This run uses the IHP SG13G2 PDK with a modified .lib file. The gates' delay, capacitance and power values were changed, so the results differ from those of the original IHP SG13G2. The other PDK files (.lef, .gds, wire RC) are unchanged.

--- src/rtl/pn_pkg.sv ---
// pn_pkg: state encoding, history width and degree mask shared by the PN generator/checker pair.
package pn_pkg;
  localparam int PN_MAXN = 13;
  typedef enum logic [1:0] {
    ST_ACQ = 2'd0,
    ST_VER = 2'd1,
    ST_LCK = 2'd2,
    ST_BAD = 2'd3
  } pn_state_t;
  function automatic logic [PN_MAXN-1:0] mask_n(input logic [3:0] num);
    return ~({PN_MAXN{1'b1}} << num);
  endfunction
endpackage

--- src/rtl/pn_predict.sv ---
// pn_predict: next PN bit as the parity of the tapped history bits within the active degree.
module pn_predict
  import pn_pkg::*;
(
  input  logic [PN_MAXN-1:0] h,
  input  logic [PN_MAXN-1:0] char_poly,
  input  logic [3:0]         num,
  output logic               p
);
  assign p = ^(h & char_poly & mask_n(num));
endmodule

--- config.mk ---
export PLATFORM = ihp-sg13g2
export DESIGN_NAME = pn_predict
export DESIGN_NICKNAME = d
export VERILOG_FILES = /design/src/rtl/pn_pkg.sv /design/src/rtl/pn_predict.sv
export SDC_FILE = /design/constraint.sdc
export NUM_CORES = 1
export LEC_CHECK = 0
export BUFFER_PORTS_ARGS = -buffer_cell sg13g2_buf_2
export CAP_MARGIN = 5
export CORE_AREA = 18 18 81 84
export DETAILED_ROUTE_END_ITERATION = 6
export DIE_AREA = 0 0 99 102
export LIB_FILES = /design/modified/sg13g2_stdcell_typ_1p20V_25C.lib
export PLACE_DENSITY_LB_ADDON = 0.12
export SLEW_MARGIN = 5
export SYNTH_ARGS = -nofsm -noshare
export SYNTH_HDL_FRONTEND = slang
export SYNTH_SLANG_ARGS = --single-unit
--- constraint.sdc ---
create_clock -name vclk -period 1.5
set_clock_uncertainty 0.1 [all_clocks]
set_input_delay 0.3 -clock vclk [all_inputs]
set_output_delay 0.3 -clock vclk [all_outputs]
set_load 0.05 [all_outputs]
--- ihp-sg13g2_excerpts/config.mk ---
# Excerpt of ihp-sg13g2/config.mk
# The design's config.mk overrides what is set with ?=.
export DONT_USE_CELLS += \
sg13g2_lgcp_1 \
sg13g2_sighold \
sg13g2_slgcp_1 \
sg13g2_dfrbp_2
export MIN_ROUTING_LAYER    ?= Metal2
export MAX_ROUTING_LAYER    ?= Metal5
--- ihp-sg13g2_excerpts/tech.lef ---
# Excerpt of ihp-sg13g2/lef/sg13g2_tech.lef
LAYER Metal2
  TYPE ROUTING ;
  DIRECTION VERTICAL ;
  PITCH 0.48 ;
  WIDTH 0.20 ;
END Metal2
LAYER Metal3
  TYPE ROUTING ;
  DIRECTION HORIZONTAL ;
  PITCH 0.42 ;
  WIDTH 0.20 ;
END Metal3
LAYER Metal4
  TYPE ROUTING ;
  DIRECTION VERTICAL ;
  PITCH 0.48 ;
  WIDTH 0.20 ;
END Metal4
LAYER Metal5
  TYPE ROUTING ;
  DIRECTION HORIZONTAL ;
  PITCH 0.42 ;
  WIDTH 0.20 ;
END Metal5
# Excerpt of ihp-sg13g2/lef/sg13g2_stdcell.lef
SITE CoreSite
  CLASS CORE ;
  SIZE 0.48 BY 3.78 ;
END CoreSite
--- ihp-sg13g2_excerpts/setRC.tcl ---
# Excerpt of ihp-sg13g2/setRC.tcl
# Resistance in kohm and capacitance in pF, per um of wire. Final timing uses extracted values instead.
set_layer_rc -layer Metal2 -resistance 2.53519E-03 -capacitance 1.69121E-04
set_layer_rc -layer Metal3 -resistance 1.54329E-03 -capacitance 1.82832E-04
set_layer_rc -layer Metal4 -resistance 6.31424E-04 -capacitance 1.66454E-04
set_layer_rc -layer Metal5 -resistance 6.84051E-04 -capacitance 8.57431E-05
set_wire_rc -signal -resistance 2.07259E-03 -capacitance 1.73072E-04
set_wire_rc -clock -resistance 2.48603E-03 -capacitance 1.44812E-04
--- ihp-sg13g2_excerpts/modified/cells.lib ---
/* Modified .lib (not the original IHP SG13G2 values) */
/* An excerpt, not the whole library; the values are the modified ones that the flow read. Cells:
   for some kinds of gate, the type with the most total area after synthesis (run 1). Some cells of
   the worst setup path after layout (run 1) are included. Some of that path's arcs have their delay
   table, with only the index points near the path's slews and loads. Where several tables fit an
   arc's edges, the slowest sets its delay; tables that set no delay on this path are left out. The
   other tables are samples, cut to their first index points. Other cells, attributes and tables are
   omitted. */
/* /design/modified/sg13g2_stdcell_typ_1p20V_25C.lib (modified) */
library (sg13g2_stdcell_typ_1p20V_25C) {
  delay_model : table_lookup;
  capacitive_load_unit (1,pf);
  leakage_power_unit : "1pW";
  time_unit : "1ns";
  voltage_unit : "1V";
  nom_voltage : 1.2;
  power_lut_template (POWER_7x7ds1) {
    variable_1 : input_transition_time;
    variable_2 : total_output_net_capacitance;
  }
  lu_table_template (TIMING_DELAY_7x7ds1) {
    variable_1 : input_net_transition;
    variable_2 : total_output_net_capacitance;
  }
  cell (sg13g2_a21oi_1) {
    area : 9.072;
    cell_leakage_power : 76.6996;
    pin (Y) {
      direction : "output";
      function : "!((A1*A2)+B1)";
    }
    pin (A1) {
      direction : "input";
      capacitance : 0.00346601;
      rise_capacitance : 0.00343381;
      fall_capacitance : 0.00349821;
    }
    pin (A2) {
      direction : "input";
      capacitance : 0.00350691;
      rise_capacitance : 0.00356019;
      fall_capacitance : 0.00345363;
    }
    pin (B1) {
      direction : "input";
      capacitance : 0.00331003;
      rise_capacitance : 0.00339112;
      fall_capacitance : 0.00322896;
    }
  }
  cell (sg13g2_a22oi_1) {
    area : 10.8486;
    pin (Y) {
      direction : "output";
      function : "!((A1*A2)+(B1*B2))";
      timing () {
        related_pin : "B2";
        timing_sense : negative_unate;
        timing_type : combinational;
        when : "(A1 * !A2)";
        cell_rise (TIMING_DELAY_7x7ds1) {
          index_1 ("0.0186, 0.0966");
          index_2 ("0.001, 0.0234");
          values ( \
            "0.0591409, 0.219363", \
            "0.0928291, 0.26215" \
          );
        }
      }
    }
    pin (A1) {
      direction : "input";
      capacitance : 0.00356915;
      rise_capacitance : 0.00354266;
      fall_capacitance : 0.00359565;
    }
    pin (A2) {
      direction : "input";
      capacitance : 0.00356004;
      rise_capacitance : 0.00361912;
      fall_capacitance : 0.00350098;
    }
    pin (B1) {
      direction : "input";
      capacitance : 0.00349355;
      rise_capacitance : 0.00365131;
      fall_capacitance : 0.0033358;
    }
    pin (B2) {
      direction : "input";
      capacitance : 0.0034677;
      rise_capacitance : 0.00354061;
      fall_capacitance : 0.0033948;
    }
  }
  cell (sg13g2_and2_1) {
    area : 9.072;
    cell_leakage_power : 126.601;
    pin (X) {
      direction : "output";
      function : "(A*B)";
      timing () {
        related_pin : "A";
        timing_sense : positive_unate;
        timing_type : combinational;
        cell_rise (TIMING_DELAY_7x7ds1) {
          index_1 ("0.0186, 0.0966, 0.174");
          index_2 ("0.001, 0.0234, 0.039");
          values ( \
            "0.0669605, 0.136433, 0.180573", \
            "0.0994721, 0.169927, 0.213991", \
            "0.120807, 0.192097, 0.236388" \
          );
        }
      }
    }
    pin (A) {
      direction : "input";
      capacitance : 0.00259341;
      rise_capacitance : 0.00259526;
      fall_capacitance : 0.00259155;
    }
    pin (B) {
      direction : "input";
      capacitance : 0.00258684;
      rise_capacitance : 0.00264129;
      fall_capacitance : 0.00253239;
    }
  }
  cell (sg13g2_buf_16) {
    area : 45.36;
    pin (X) {
      direction : "output";
      function : "A";
      timing () {
        related_pin : "A";
        timing_sense : positive_unate;
        timing_type : combinational;
        cell_rise (TIMING_DELAY_7x7ds1) {
          index_1 ("0.0186, 0.0966");
          index_2 ("0.001, 0.3744, 0.624");
          values ( \
            "0.0593278, 0.137739, 0.184443", \
            "0.0992266, 0.178903, 0.225509" \
          );
        }
      }
    }
    pin (A) {
      direction : "input";
      capacitance : 0.0194369;
      rise_capacitance : 0.0197628;
      fall_capacitance : 0.019111;
    }
  }
  cell (sg13g2_buf_8) {
    area : 23.5872;
    cell_leakage_power : 865.863;
    pin (X) {
      direction : "output";
      function : "A";
    }
    pin (A) {
      direction : "input";
      capacitance : 0.00976499;
      rise_capacitance : 0.00992809;
      fall_capacitance : 0.0096019;
    }
  }
  cell (sg13g2_inv_1) {
    area : 5.4432;
    cell_leakage_power : 85.6844;
    pin (Y) {
      direction : "output";
      function : "!(A)";
      timing () {
        related_pin : "A";
        timing_sense : negative_unate;
        timing_type : combinational;
        cell_rise (TIMING_DELAY_7x7ds1) {
          index_1 ("0.0186, 0.0966");
          index_2 ("0.001, 0.0234");
          values ( \
            "0.0199478, 0.08235", \
            "0.0386384, 0.123558" \
          );
        }
      }
    }
    pin (A) {
      direction : "input";
      capacitance : 0.0026954;
      rise_capacitance : 0.00274405;
      fall_capacitance : 0.00264677;
    }
  }
  cell (sg13g2_mux2_1) {
    area : 18.144;
    cell_leakage_power : 192.144;
    pin (X) {
      direction : "output";
      function : "(!S*A0)+(S*A1)";
      timing () {
        related_pin : "A0";
        timing_sense : positive_unate;
        timing_type : combinational;
        cell_rise (TIMING_DELAY_7x7ds1) {
          index_1 ("0.0186, 0.0966, 0.174");
          index_2 ("0.001, 0.0234, 0.039");
          values ( \
            "0.0692086, 0.131073, 0.169959", \
            "0.100319, 0.162475, 0.201445", \
            "0.121489, 0.184428, 0.223523" \
          );
        }
      }
    }
    pin (A0) {
      direction : "input";
      capacitance : 0.00380935;
      rise_capacitance : 0.00386752;
      fall_capacitance : 0.00375117;
    }
    pin (A1) {
      direction : "input";
      capacitance : 0.00395192;
      rise_capacitance : 0.00400985;
      fall_capacitance : 0.00389398;
    }
    pin (S) {
      direction : "input";
      capacitance : 0.00691892;
      rise_capacitance : 0.00698233;
      fall_capacitance : 0.00685552;
    }
  }
  cell (sg13g2_nand2_1) {
    area : 7.2576;
    cell_leakage_power : 71.4961;
    pin (Y) {
      direction : "output";
      function : "!(A*B)";
      timing () {
        related_pin : "A";
        timing_sense : negative_unate;
        timing_type : combinational;
        cell_rise (TIMING_DELAY_7x7ds1) {
          index_1 ("0.0186, 0.0966, 0.174");
          index_2 ("0.001, 0.0234");
          values ( \
            "0.0209006, 0.0799115", \
            "0.0402092, 0.119152", \
            "0.049845, 0.150243" \
          );
        }
      }
      internal_power () {
        related_pin : "B";
        rise_power (POWER_7x7ds1) {
          index_1 ("0.0186, 0.0966, 0.174");
          index_2 ("0.001, 0.0234, 0.039");
          values ( \
            "0.00237851, 0.00255841, 0.00252831", \
            "0.00219249, 0.00239242, 0.00239876", \
            "0.00233435, 0.00231723, 0.00236247" \
          );
        }
      }
    }
    pin (A) {
      direction : "input";
      capacitance : 0.00372285;
      rise_capacitance : 0.00377666;
      fall_capacitance : 0.00366904;
    }
    pin (B) {
      direction : "input";
      capacitance : 0.00384177;
      rise_capacitance : 0.00399388;
      fall_capacitance : 0.00368966;
    }
  }
  cell (sg13g2_nor2_1) {
    area : 7.2576;
    cell_leakage_power : 67.168;
    pin (Y) {
      direction : "output";
      function : "!(A+B)";
      timing () {
        related_pin : "A";
        timing_sense : negative_unate;
        timing_type : combinational;
        cell_rise (TIMING_DELAY_7x7ds1) {
          index_1 ("0.0186, 0.0966");
          index_2 ("0.001, 0.0234");
          values ( \
            "0.0348168, 0.143521", \
            "0.0544568, 0.169353" \
          );
        }
      }
    }
    pin (A) {
      direction : "input";
      capacitance : 0.00377044;
      rise_capacitance : 0.0037351;
      fall_capacitance : 0.00380578;
    }
    pin (B) {
      direction : "input";
      capacitance : 0.00361963;
      rise_capacitance : 0.00371103;
      fall_capacitance : 0.00352822;
    }
  }
  cell (sg13g2_o21ai_1) {
    area : 9.072;
    cell_leakage_power : 88.648;
    pin (Y) {
      direction : "output";
      function : "!((A1+A2)*B1)";
      timing () {
        related_pin : "A1";
        timing_sense : negative_unate;
        timing_type : combinational;
        cell_fall (TIMING_DELAY_7x7ds1) {
          index_1 ("0.0186, 0.0966");
          index_2 ("0.001, 0.0234, 0.039");
          values ( \
            "0.0463427, 0.141384, 0.206096", \
            "0.0732122, 0.176555, 0.241735" \
          );
        }
      }
      internal_power () {
        related_pin : "B1";
        rise_power (POWER_7x7ds1) {
          index_1 ("0.0186, 0.0966, 0.174");
          index_2 ("0.001, 0.0234, 0.039");
          values ( \
            "0.00141543, 0.00184466, 0.00183829", \
            "0.00128725, 0.0016474, 0.00167997", \
            "0.00141118, 0.0015265, 0.00164046" \
          );
        }
      }
    }
    pin (A1) {
      direction : "input";
      capacitance : 0.00340527;
      rise_capacitance : 0.00349882;
      fall_capacitance : 0.00331171;
    }
    pin (A2) {
      direction : "input";
      capacitance : 0.00337401;
      rise_capacitance : 0.00356282;
      fall_capacitance : 0.0031852;
    }
    pin (B1) {
      direction : "input";
      capacitance : 0.00324173;
      rise_capacitance : 0.00333262;
      fall_capacitance : 0.00315084;
    }
  }
  cell (sg13g2_or2_1) {
    area : 9.072;
    cell_leakage_power : 85.0223;
    pin (X) {
      direction : "output";
      function : "(A+B)";
      timing () {
        related_pin : "B";
        timing_sense : positive_unate;
        timing_type : combinational;
        cell_fall (TIMING_DELAY_7x7ds1) {
          index_1 ("0.0186, 0.0966, 0.174");
          index_2 ("0.001, 0.0234");
          values ( \
            "0.119563, 0.209605", \
            "0.163988, 0.255233", \
            "0.195497, 0.288848" \
          );
        }
      }
    }
    pin (A) {
      direction : "input";
      capacitance : 0.00264156;
      rise_capacitance : 0.00263145;
      fall_capacitance : 0.00265166;
    }
    pin (B) {
      direction : "input";
      capacitance : 0.00245792;
      rise_capacitance : 0.00251339;
      fall_capacitance : 0.00240244;
    }
  }
  cell (sg13g2_xnor2_1) {
    area : 14.5152;
    cell_leakage_power : 282.412;
    pin (Y) {
      direction : "output";
      function : "!(A^B)";
      timing () {
        related_pin : "A";
        timing_sense : positive_unate;
        timing_type : combinational;
        when : "B";
        cell_rise (TIMING_DELAY_7x7ds1) {
          index_1 ("0.0966, 0.174");
          index_2 ("0.001, 0.0234");
          values ( \
            "0.136122, 0.226464", \
            "0.163888, 0.255684" \
          );
        }
      }
      timing () {
        related_pin : "B";
        timing_sense : non_unate;
        timing_type : combinational;
        cell_rise (TIMING_DELAY_7x7ds1) {
          index_1 ("0.0186, 0.0966, 0.174, 0.3294");
          index_2 ("0.001, 0.0234, 0.039");
          values ( \
            "0.0617534, 0.236075, 0.354005", \
            "0.0988252, 0.283252, 0.401562", \
            "0.122075, 0.328151, 0.44773", \
            "0.153542, 0.406752, 0.53737" \
          );
        }
      }
      internal_power () {
        related_pin : "B";
        rise_power (POWER_7x7ds1) {
          index_1 ("0.0186, 0.0966");
          index_2 ("0.001, 0.0234");
          values ( \
            "0.00986378, 0.00982278", \
            "0.00944566, 0.00964115" \
          );
        }
      }
    }
    pin (A) {
      direction : "input";
      capacitance : 0.00590288;
      rise_capacitance : 0.00593773;
      fall_capacitance : 0.00586803;
    }
    pin (B) {
      direction : "input";
      capacitance : 0.00534273;
      rise_capacitance : 0.00536509;
      fall_capacitance : 0.00532036;
    }
  }
  cell (sg13g2_xor2_1) {
    area : 14.5152;
    pin (X) {
      direction : "output";
      function : "(A^B)";
      timing () {
        related_pin : "A";
        timing_sense : positive_unate;
        timing_type : combinational;
        when : "!B";
        cell_rise (TIMING_DELAY_7x7ds1) {
          index_1 ("0.0966, 0.174");
          index_2 ("0.001, 0.0234, 0.039");
          values ( \
            "0.1424, 0.316796, 0.43558", \
            "0.175032, 0.3486, 0.467151" \
          );
        }
      }
    }
    pin (A) {
      direction : "input";
      capacitance : 0.00603253;
      rise_capacitance : 0.00610433;
      fall_capacitance : 0.00596072;
    }
    pin (B) {
      direction : "input";
      capacitance : 0.00539239;
      rise_capacitance : 0.00547761;
      fall_capacitance : 0.00530717;
    }
  }
}
(results with the modified .lib)
=== Use of the excerpt's cells after synthesis (run 1) ===
{| class="wikitable"
|+ Cells by type
! cell !! count !! area of all instances (um^2)
|-
| xnor2_1 || 6 || 87.1
|-
| nand2_1 || 9 || 65.3
|-
| xor2_1 || 4 || 58.1
|-
| o21ai_1 || 5 || 45.4
|-
| a21oi_1 || 4 || 36.3
|-
| nor2_1 || 5 || 36.3
|-
| buf_8 || 1 || 23.6
|-
| and2_1 || 2 || 18.1
|-
| mux2_1 || 1 || 18.1
|-
| a22oi_1 || 1 || 10.8
|-
| or2_1 || 1 || 9.1
|-
| inv_1 || 1 || 5.4
|-
| other types (7) || 11 || 114.3
|-
| all cells || 51 || 528.0
|}

=== Cell delays on the worst setup path of the routed design (run 1) ===
Extracted parasitics: loads include the wires, and delays are computed at the effective capacitance, not at the whole load.

* Path kind: input port to output port
* Arrival at the input port: 0.3000 ns

{| class="wikitable"
|+ Arc by arc
! cell !! arc !! edges !! wire delay to the input (ns) !! input transition (ns) !! load capacitance (pF) !! arc delay (ns)
|-
| buf_16 || A -> X || rise -> rise || 0.0004 || 0.0008 || 0.0115 || 0.0524
|-
| o21ai_1 || A1 -> Y || rise -> fall || 0.0001 || 0.0170 || 0.0091 || 0.0802
|-
| or2_1 || B -> X || fall -> fall || 0.0001 || 0.0696 || 0.0041 || 0.1611
|-
| a22oi_1 || B2 -> Y || fall -> rise || 0.0000 || 0.0435 || 0.0076 || 0.1181
|-
| xor2_1 || A -> X || rise -> rise || 0.0001 || 0.1219 || 0.0059 || 0.1909
|-
| xnor2_1 || B -> Y || rise -> rise || 0.0000 || 0.1095 || 0.0088 || 0.1686
|-
| xnor2_1 || A -> Y || rise -> rise || 0.0001 || 0.1518 || 0.0052 || 0.1729
|-
| buf_4 || A -> X || rise -> rise || 0.0000 || 0.1131 || 0.0531 || 0.1715
|}

* Data arrival time: 1.4175 ns
* Data required time: 1.1000 ns
* Path slack: -0.3175 ns

(results with the modified .lib)
==> impl.org, run 1 <==
** STA
- Static timing analysis puts the maximum clock frequency at ~550 MHz.
- Setup repair after global routing could not meet its margin everywhere.
- Share of the clock period used by the worst path after layout :: 1.21
- The worst pin sits at a relative slew slack of 0.916.
- Setup slack on the critical path of the routed design comes to -0.318 ns.
- Setup total negative slack on the finished layout was measured at -0.318 ns.
- For the pin with the worst max-slew slack, the measured transition is about 0.21 ns.
- Subtracting the final worst setup slack from the clock period gives 1.82 ns.
- Final hold viol count :: 0
- Worst hold slack :: roughly 1.1 ns
- The number of max-fanout violations in the final report came to 0.
- Max-slew violations :: 0
- Setup violations remaining at the end of the flow were counted as 1.

** Pwr
- Dividing total power by cell area gives a power density of 174 mW/mm^2.
- The dominant power group in this design is combinational cells.
- Comb pwr :: 0.176 mW
- Leakage power total :: 231 nW
- Internal power comes to 0.108 mW.
- Fraction of power consumed by sequential logic :: 0
- The analysis attributes to net switching a power of 0.0687 mW.
- Sequential-cell power consumption :: 0 mW
- Largest vdd supply drop :: 390 uV
- The share of total power dissipated in combinational logic is 0.999.
- Of the total power, the share spent switching nets is 0.389.
- Post-layout power :: about 0.18 mW

** Finish
- In the final layout, flip-flops and latches occupy 0 sq um.
- Number of nets in the finished design :: between 100 and 150
- Compared with the post-synthesis result, the final layout area differs by 92.1%.
- There are 0 flip-flops and latches.
- After the flow finishes, the layout carries non-filler instances totaling 96.
- Of the cells placed in the final design, the portion with a size suffix greater than 1 is 0.354.
- The number of antenna diodes in the final layout is 0.
- Finished Cell Area :: 0.00101 sq mm
- Final core utilization :: 0.253
- Final-layout clock buffer total :: 0

** Floorplan
- Horiz. Die Dim :: 99 microns
- Number of placement rows :: 17
- Y dimension of the die :: 102 microns
- Core area :: 0.00401 sq mm
- Tap cell count :: 0
- The initial utilization of the core area, before any placement, comes to 0.132.
- In this run the count of I/O pins placed on the die edge is 31.
- The die covers 0.0101 sq mm.

** Drt
- DRC viols :: 0
- Residual antenna-violating net count after detailed routing :: 0
- Post-DR vias/cell :: 4.26
- The detailed router put a total of 1130 microns of wire on Metal2.
- Number of iterations in the first detailed-routing pass :: 2
- The final layout contains routed wiring with a total length of about 1800 microns.
- Across all layers, the routed design uses approximately 410 vias.
- Wire segments on Metal4 add up to 0 microns in the final route.
- Dividing the detail-routed wire length by the instance count gives 18.3 microns.
- The detailed router finished its first iteration with 29 violations.
- Metal3 WL post-DR :: 630 microns

** Synthesis
- Biggest area contributors in the synthesized netlist :: sg13g2_xnor2_1 (16%), sg13g2_nand2_1 (12%), sg13g2_xor2_1 (11%)
- Synthesized area per cell :: 10.4 sq um
- The share of synthesized area in the top cell type comes to 0.165.
- Count of mapped cells out of synthesis :: 51
- Syn nets :: approximately 80
- Number of warnings printed during yosys synthesis :: 0
- The mapped netlist covers between 500 and 600 sq um.
- Cell with the most instances after synthesis :: sg13g2_nand2_1
- Of all cell types, the one taking the most synthesized area is sg13g2_xnor2_1.
- Of the synthesized area, sequential elements account for 0.
- Ranking of synthesized cells by instance count :: sg13g2_nand2_1 (9), sg13g2_xnor2_1 (6), sg13g2_nor2_1 (5), sg13g2_o21ai_1 (5)
- Number of distinct library cell variants in the gate-level netlist after synthesis :: 19

** Worst setup path
- Element type at the critical path start :: primary input
- Data on the critical path is required at its endpoint by 1.10 ns.
- Of all nets on the critical path, the largest fanout is 3.
- Category of the most critical setup path :: primary input to primary output
- Data arrives at the worst endpoint at around 1.4 ns.
- STA classifies the critical path endpoint as a primary output.

** Place
- Summed over all nets, the half-perimeter wirelength after detailed placement is 1640 microns.
- At the end of routability-driven placement, the weighted congestion stood at 0.508.
- Before CTS, the worst setup slack after placement is -0.404 ns.
- Once placement finished, the instance area stood at 896 sq um.
- In this run, placement finished with an instance count of 96.
- # port buffers :: 31

** Hold path
- Type of the most critical hold path :: primary input to primary output

** Run status
- Violated checks :: setup timing
- The flow ran to the end, but the final reports show violations.

** Global route
- GRT overflow :: 0
- The first global-routing pass estimated 2940 microns of wire.
- The initial antenna violation count came to 0.
- Pin count of the biggest net entering global routing :: 7
- The via count of the first global-routing pass is roughly 510.
- Global router's overall resource usage :: 0.0253

** Clock network
- Setup fix buffers added after clock tree synthesis :: 0
- Hold repair after CTS inserted 0 buffers.

** Job
- Number of max-capacitance violations reported :: 0
## placed cells by master, fill, tap and decap left out, types with 2 or more instances in the layout
master,synthesis,final
sg13g2_buf_8,1,2
sg13g2_a21oi_1,4,3
sg13g2_buf_16,0,2
sg13g2_nand3_1,3,3
sg13g2_buf_4,0,2
sg13g2_nor2_1,5,5
sg13g2_o21ai_1,5,5
sg13g2_nand2b_1,2,2
sg13g2_and2_1,2,2
sg13g2_nor3_1,2,2
sg13g2_xnor2_1,6,6
sg13g2_buf_1,0,14
sg13g2_buf_2,0,26
sg13g2_nand2_1,9,9
sg13g2_xor2_1,4,4
## kinds of logic (layout without fill, tap and decap cells)
| logic type | count (synthesis) | after routing | synth area share |
|---|---|---|---|
| xor+xnor | 10 | 10 | 0.275 |
| simple gates | 26 | 26 | 0.409 |
| compound gates | 12 | 12 | 0.227 |
| mux | 1 | 1 | 0.0344 |
| buf+inv | 2 | 47 | 0.0550 |
## per-layer routing
metal / global-route usage / vias to the layer above / part of all wire
Metal1: - / 263 / -
Metal2: 0.0701 / 146 / 0.64
Metal3: 0.0349 / 0 / 0.36
Metal4: 0 / 0 / 0
Metal5: 0 / - / 0
## what timing repair did
item / in CTS / in global routing
pin swaps: 5 / 4
resized for setup: 9 / 1
gates cloned: 0 / 0
endpoints found under the setup margin: 1 / 1
## power by group through the flow
| stage | clock, mW | combinational, mW | sequential (mW) |
|---|---|---|---|
| 3_3_place_gp | 0 | 0.149 | 0 |
| 2_1_floorplan | 0 | 0.0857 | 0 |
| 5_1_grt | 0 | 0.192 | 0 |
| 4_1_cts | 0 | 0.175 | 0 |
| 3_5_place_dp | 0 | 0.150 | 0 |
## worst paths after layout
check  cells past startpoint  slack, ns  endpoint   start
max                        8      -0.32         p  num[0]
min                        6       1.09         p    h[6]
## final cells by class
cell class	count	area, sq um
Fill cell	312	3000
Multi-Input combinational cell	49	504
Timing Repair Buffer	46	504
Inverter	1	5.44
## worst max-delay path, cell delays in order
cell and delay [ns]:
sg13g2_buf_16 0.05, sg13g2_o21ai_1 0.08, sg13g2_or2_1 0.16, sg13g2_a22oi_1 0.12, sg13g2_xor2_1 0.19, sg13g2_xnor2_1 0.17, sg13g2_xnor2_1 0.17, sg13g2_buf_4 0.17
Power figures use the tool's default switching activity.
==> run 2: changes to the inputs <==
--- a/config.mk
+++ b/config.mk
@@ -7,6 +7,8 @@
 export LEC_CHECK = 0
 export BUFFER_PORTS_ARGS = -buffer_cell sg13g2_buf_2
 export CAP_MARGIN = 5
+export CELL_PAD_IN_SITES_DETAIL_PLACEMENT = 2
+export CELL_PAD_IN_SITES_GLOBAL_PLACEMENT = 2
 export CORE_AREA = 18 18 81 84
 export DETAILED_ROUTE_END_ITERATION = 6
 export DIE_AREA = 0 0 99 102
==> constraint.sdc (replaced) <==
create_clock -name vclk -period 1.7
set_clock_uncertainty 0.1 [all_clocks]
set_input_delay 0.34 -clock vclk [all_inputs]
set_output_delay 0.34 -clock vclk [all_outputs]
set_load 0.05 [all_outputs]
(results with the modified .lib)
==> impl.org, run 2 (synthesis results as in run 1) <==
** Finish
- Finished Cell Area :: 978 sq um (-3.6%)
- The count of clock-net buffers in the final layout is 0 (unchanged).
- Leaving out fill and tap cells, the most frequent cell in the layout is sg13g2_buf_2.
- The area used by sequential logic in the layout came to 0 sq um (unchanged).
- The net count of the finished layout is 130 (+1.6%).
- Fraction of layout instances using a drive strength above 1 :: 0.357 (+0.00298)
- Final sequential cell count :: 0 (unchanged)
- The area of combinational cells with multiple inputs came to 503 sq um (-0.36%).
- In the layout the commonest cells are sg13g2_buf_2 (29), sg13g2_buf_1 (15), sg13g2_nand2_1 (9).
- Area added between synthesis and finish :: 85.2%
- The fill cell total of the finished layout is 334 (+7.1%).
- The number of inserted diodes is 0 (unchanged).

** STA
- Based on the critical path, the design can be clocked at up to around 520 MHz.
- The final setup slack of the worst path is -0.212 ns (+0.105 ns).
- The relative slew slack came to 0.909 (-0.00750).
- Share of the clock period used by the worst path after layout :: 1.12
- RSZ-0062 raised after global routing :: yes
- After layout, the minimum clock period comes to 1.91 ns.
- The number of max-fanout violations in the final report is 0 (unchanged).
- The measured slew at the worst slew-check pin came to 0.229 ns (+0.0188 ns).
- Setup violation total in the final timing report :: 1 (unchanged)
- The number of hold-slack violations in the final timing report came to 0 (unchanged).
- Worst hold slack :: 1.15 ns (+0.0606 ns)
- The max-slew violation total from the final report came to 0 (unchanged).

** Global route
- The sum of overflow across all layers after global routing is 0 (unchanged).
- Global router's overall resource usage :: 0.0289 (+0.00355)
- The largest net degree at the start of global routing is 6 (-1).
- The global-route wire length before repair is 3380 microns (+15%).
- Number of global-route vias before repair :: 555 (+9.5%)
- Number of antenna violations at the first check in global routing :: 0 (unchanged)

** Drt
- The initial DRC count is 10 (-66%).
- The wire length on Metal4 came to 5 microns (+5 microns).
- Metal3 WL post-DR :: 908 microns (+44%)
- The remaining routing DRC violations came to 0 (unchanged).
- The number of vias after detailed routing is 451 (+10%).
- The post-detailed-route count of antenna-violating nets came to 0 (unchanged).
- Overall routed net length :: 2080 microns (+19%)
- The average wire per standard cell was 21.3 microns (+16%).
- Routed length on Metal2 :: 1170 microns (+3.8%)
- The detail-routed via count per cell is 4.60 (+8.0%).
- The number of iterations in the first detailed-routing pass was 2 (unchanged).

** Worst setup path
- The worst setup path is launched from a primary input.
- The worst setup path is captured at a primary output.
- The most critical setup path has its startpoint at num[1].
- The critical path required time was 1.26 ns (+0.16 ns).
- Endpoint of the most critical setup path :: p
- The endpoint arrival time on the critical path came to 1.47 ns (+0.05 ns).
- Largest fanout of any net on the critical path :: 5 (+2)
- The critical path is of the primary input to primary output type.

** Clock network
- Setup fix buffers added after clock tree synthesis :: 0 (unchanged)

** Run status
- The run finished, with violations left.
- Violated checks :: setup timing

** Pwr
- The internal power was 0.0888 mW (-18%).
- Fraction of power consumed by sequential logic :: 0 (unchanged)
- The reported leakage power is 228 nW (-1.2%).
- The combinational power was 0.151 mW (-14%).
- The relative contribution of combinational cells to total power was 0.999 (about the same).
- Largest vdd supply drop :: 2210 uV (+470%)
- The switching power summed over all nets was 0.0626 mW (-8.9%).
- Power group with the highest consumption :: combinational cells
- Sequential-cell power consumption :: 0 mW
- The share of total power consumed by net switching is 0.413 (+0.0238).
- The power density over the cells came to 155 mW/mm^2 (-11%).
- Post-layout power :: 0.152 mW (-14%)

** Floorplan
- I/O Pins :: 31 (unchanged)
- The number of rows created at floorplan was 17 (unchanged).
- Y dimension of the die :: 102 microns (unchanged)
- Core area :: 0.00401 sq mm (unchanged)
- Horiz. Die Dim :: 99 microns (unchanged)
- The number of well taps came to 0 (unchanged).
- The starting utilization of the core area was 0.132 (unchanged).
- Die area :: 0.0101 sq mm (unchanged)

** Place
- Placement Cell Area :: 909 sq um (+1.4%)
- Minimum setup slack after placement :: -0.298 ns (+0.106 ns)
- Half-perimeter wire length of the detailed placement result :: 1950 microns (+19%)
- Final Wtd Congestion :: 0.496 (-2.4%)
- The number of I/O port buffers was 31 (unchanged).

** Hold path
- In this run the worst hold path is classified as primary input to primary output.

** Job
- The reported max-cap violation count was 0 (unchanged).
-- run 2: through the flow --
stage / TNS [ns] / util / std cells
after floorplan: -0.261 / - / 51
after global placement: -0.281 / 0.227 / 98
after detailed placement: -0.298 / 0.227 / 98
after CTS: -0.265 / 0.243 / 98
after global routing: -0.326 / 0.244 / 98
final: -0.212 / 0.244 / 98
-- run 2: worst min-delay path by stage --
| stage | cells after the start | start | slack [ns] | to |
|---|---|---|---|---|
| floorplan | 4 | num[3] | 1.11 | p |
| global placement | 6 | h[6] | 1.21 | p |
| detailed placement | 6 | h[6] | 1.21 | p |
| CTS | 6 | h[6] | 1.17 | p |
| global route | 6 | h[6] | 1.21 | p |
| finish | 6 | h[6] | 1.15 | p |
-- run 2: power by group through the flow --
stage / registers [mW] / clock network, mW / logic [mW]
after floorplan: 0 / 0 / 0.0756
after global placement: 0 / 0 / 0.134
after detailed placement: 0 / 0 / 0.136
after CTS: 0 / 0 / 0.154
after global routing: 0 / 0 / 0.164
-- run 2: cell type report --
type | count | share of cell area
inverters | 1 | 0.00557
repair buffers | 48 | 0.481
multi-input cells | 49 | 0.514
-- run 2: repair_timing --
action / CTS / global route
hold buffers: 0 / 0
hold endpoints to repair: 0 / 0
endpoints found under the setup margin: 1 / 1
pin swaps: 6 / 1
resized for setup: 7 / 1
-- run 2: worst max-delay path, cell delays in order --
cell            delay (ns)
sg13g2_buf_8          0.07
sg13g2_and2_2         0.10
sg13g2_o21ai_1        0.11
sg13g2_xor2_1         0.19
sg13g2_xnor2_1        0.17
sg13g2_xnor2_1        0.17
sg13g2_xnor2_1        0.16
sg13g2_buf_4          0.17
-- run 2: routing by layer --
metal | share of wire | vias up | global-route usage
Metal1 | - | 267 | -
Metal2 | 0.56 | 182 | 0.0743
Metal3 | 0.44 | 2 | 0.0442
Metal4 | 0.0024 | 0 | 0
Metal5 | 0 | - | 0
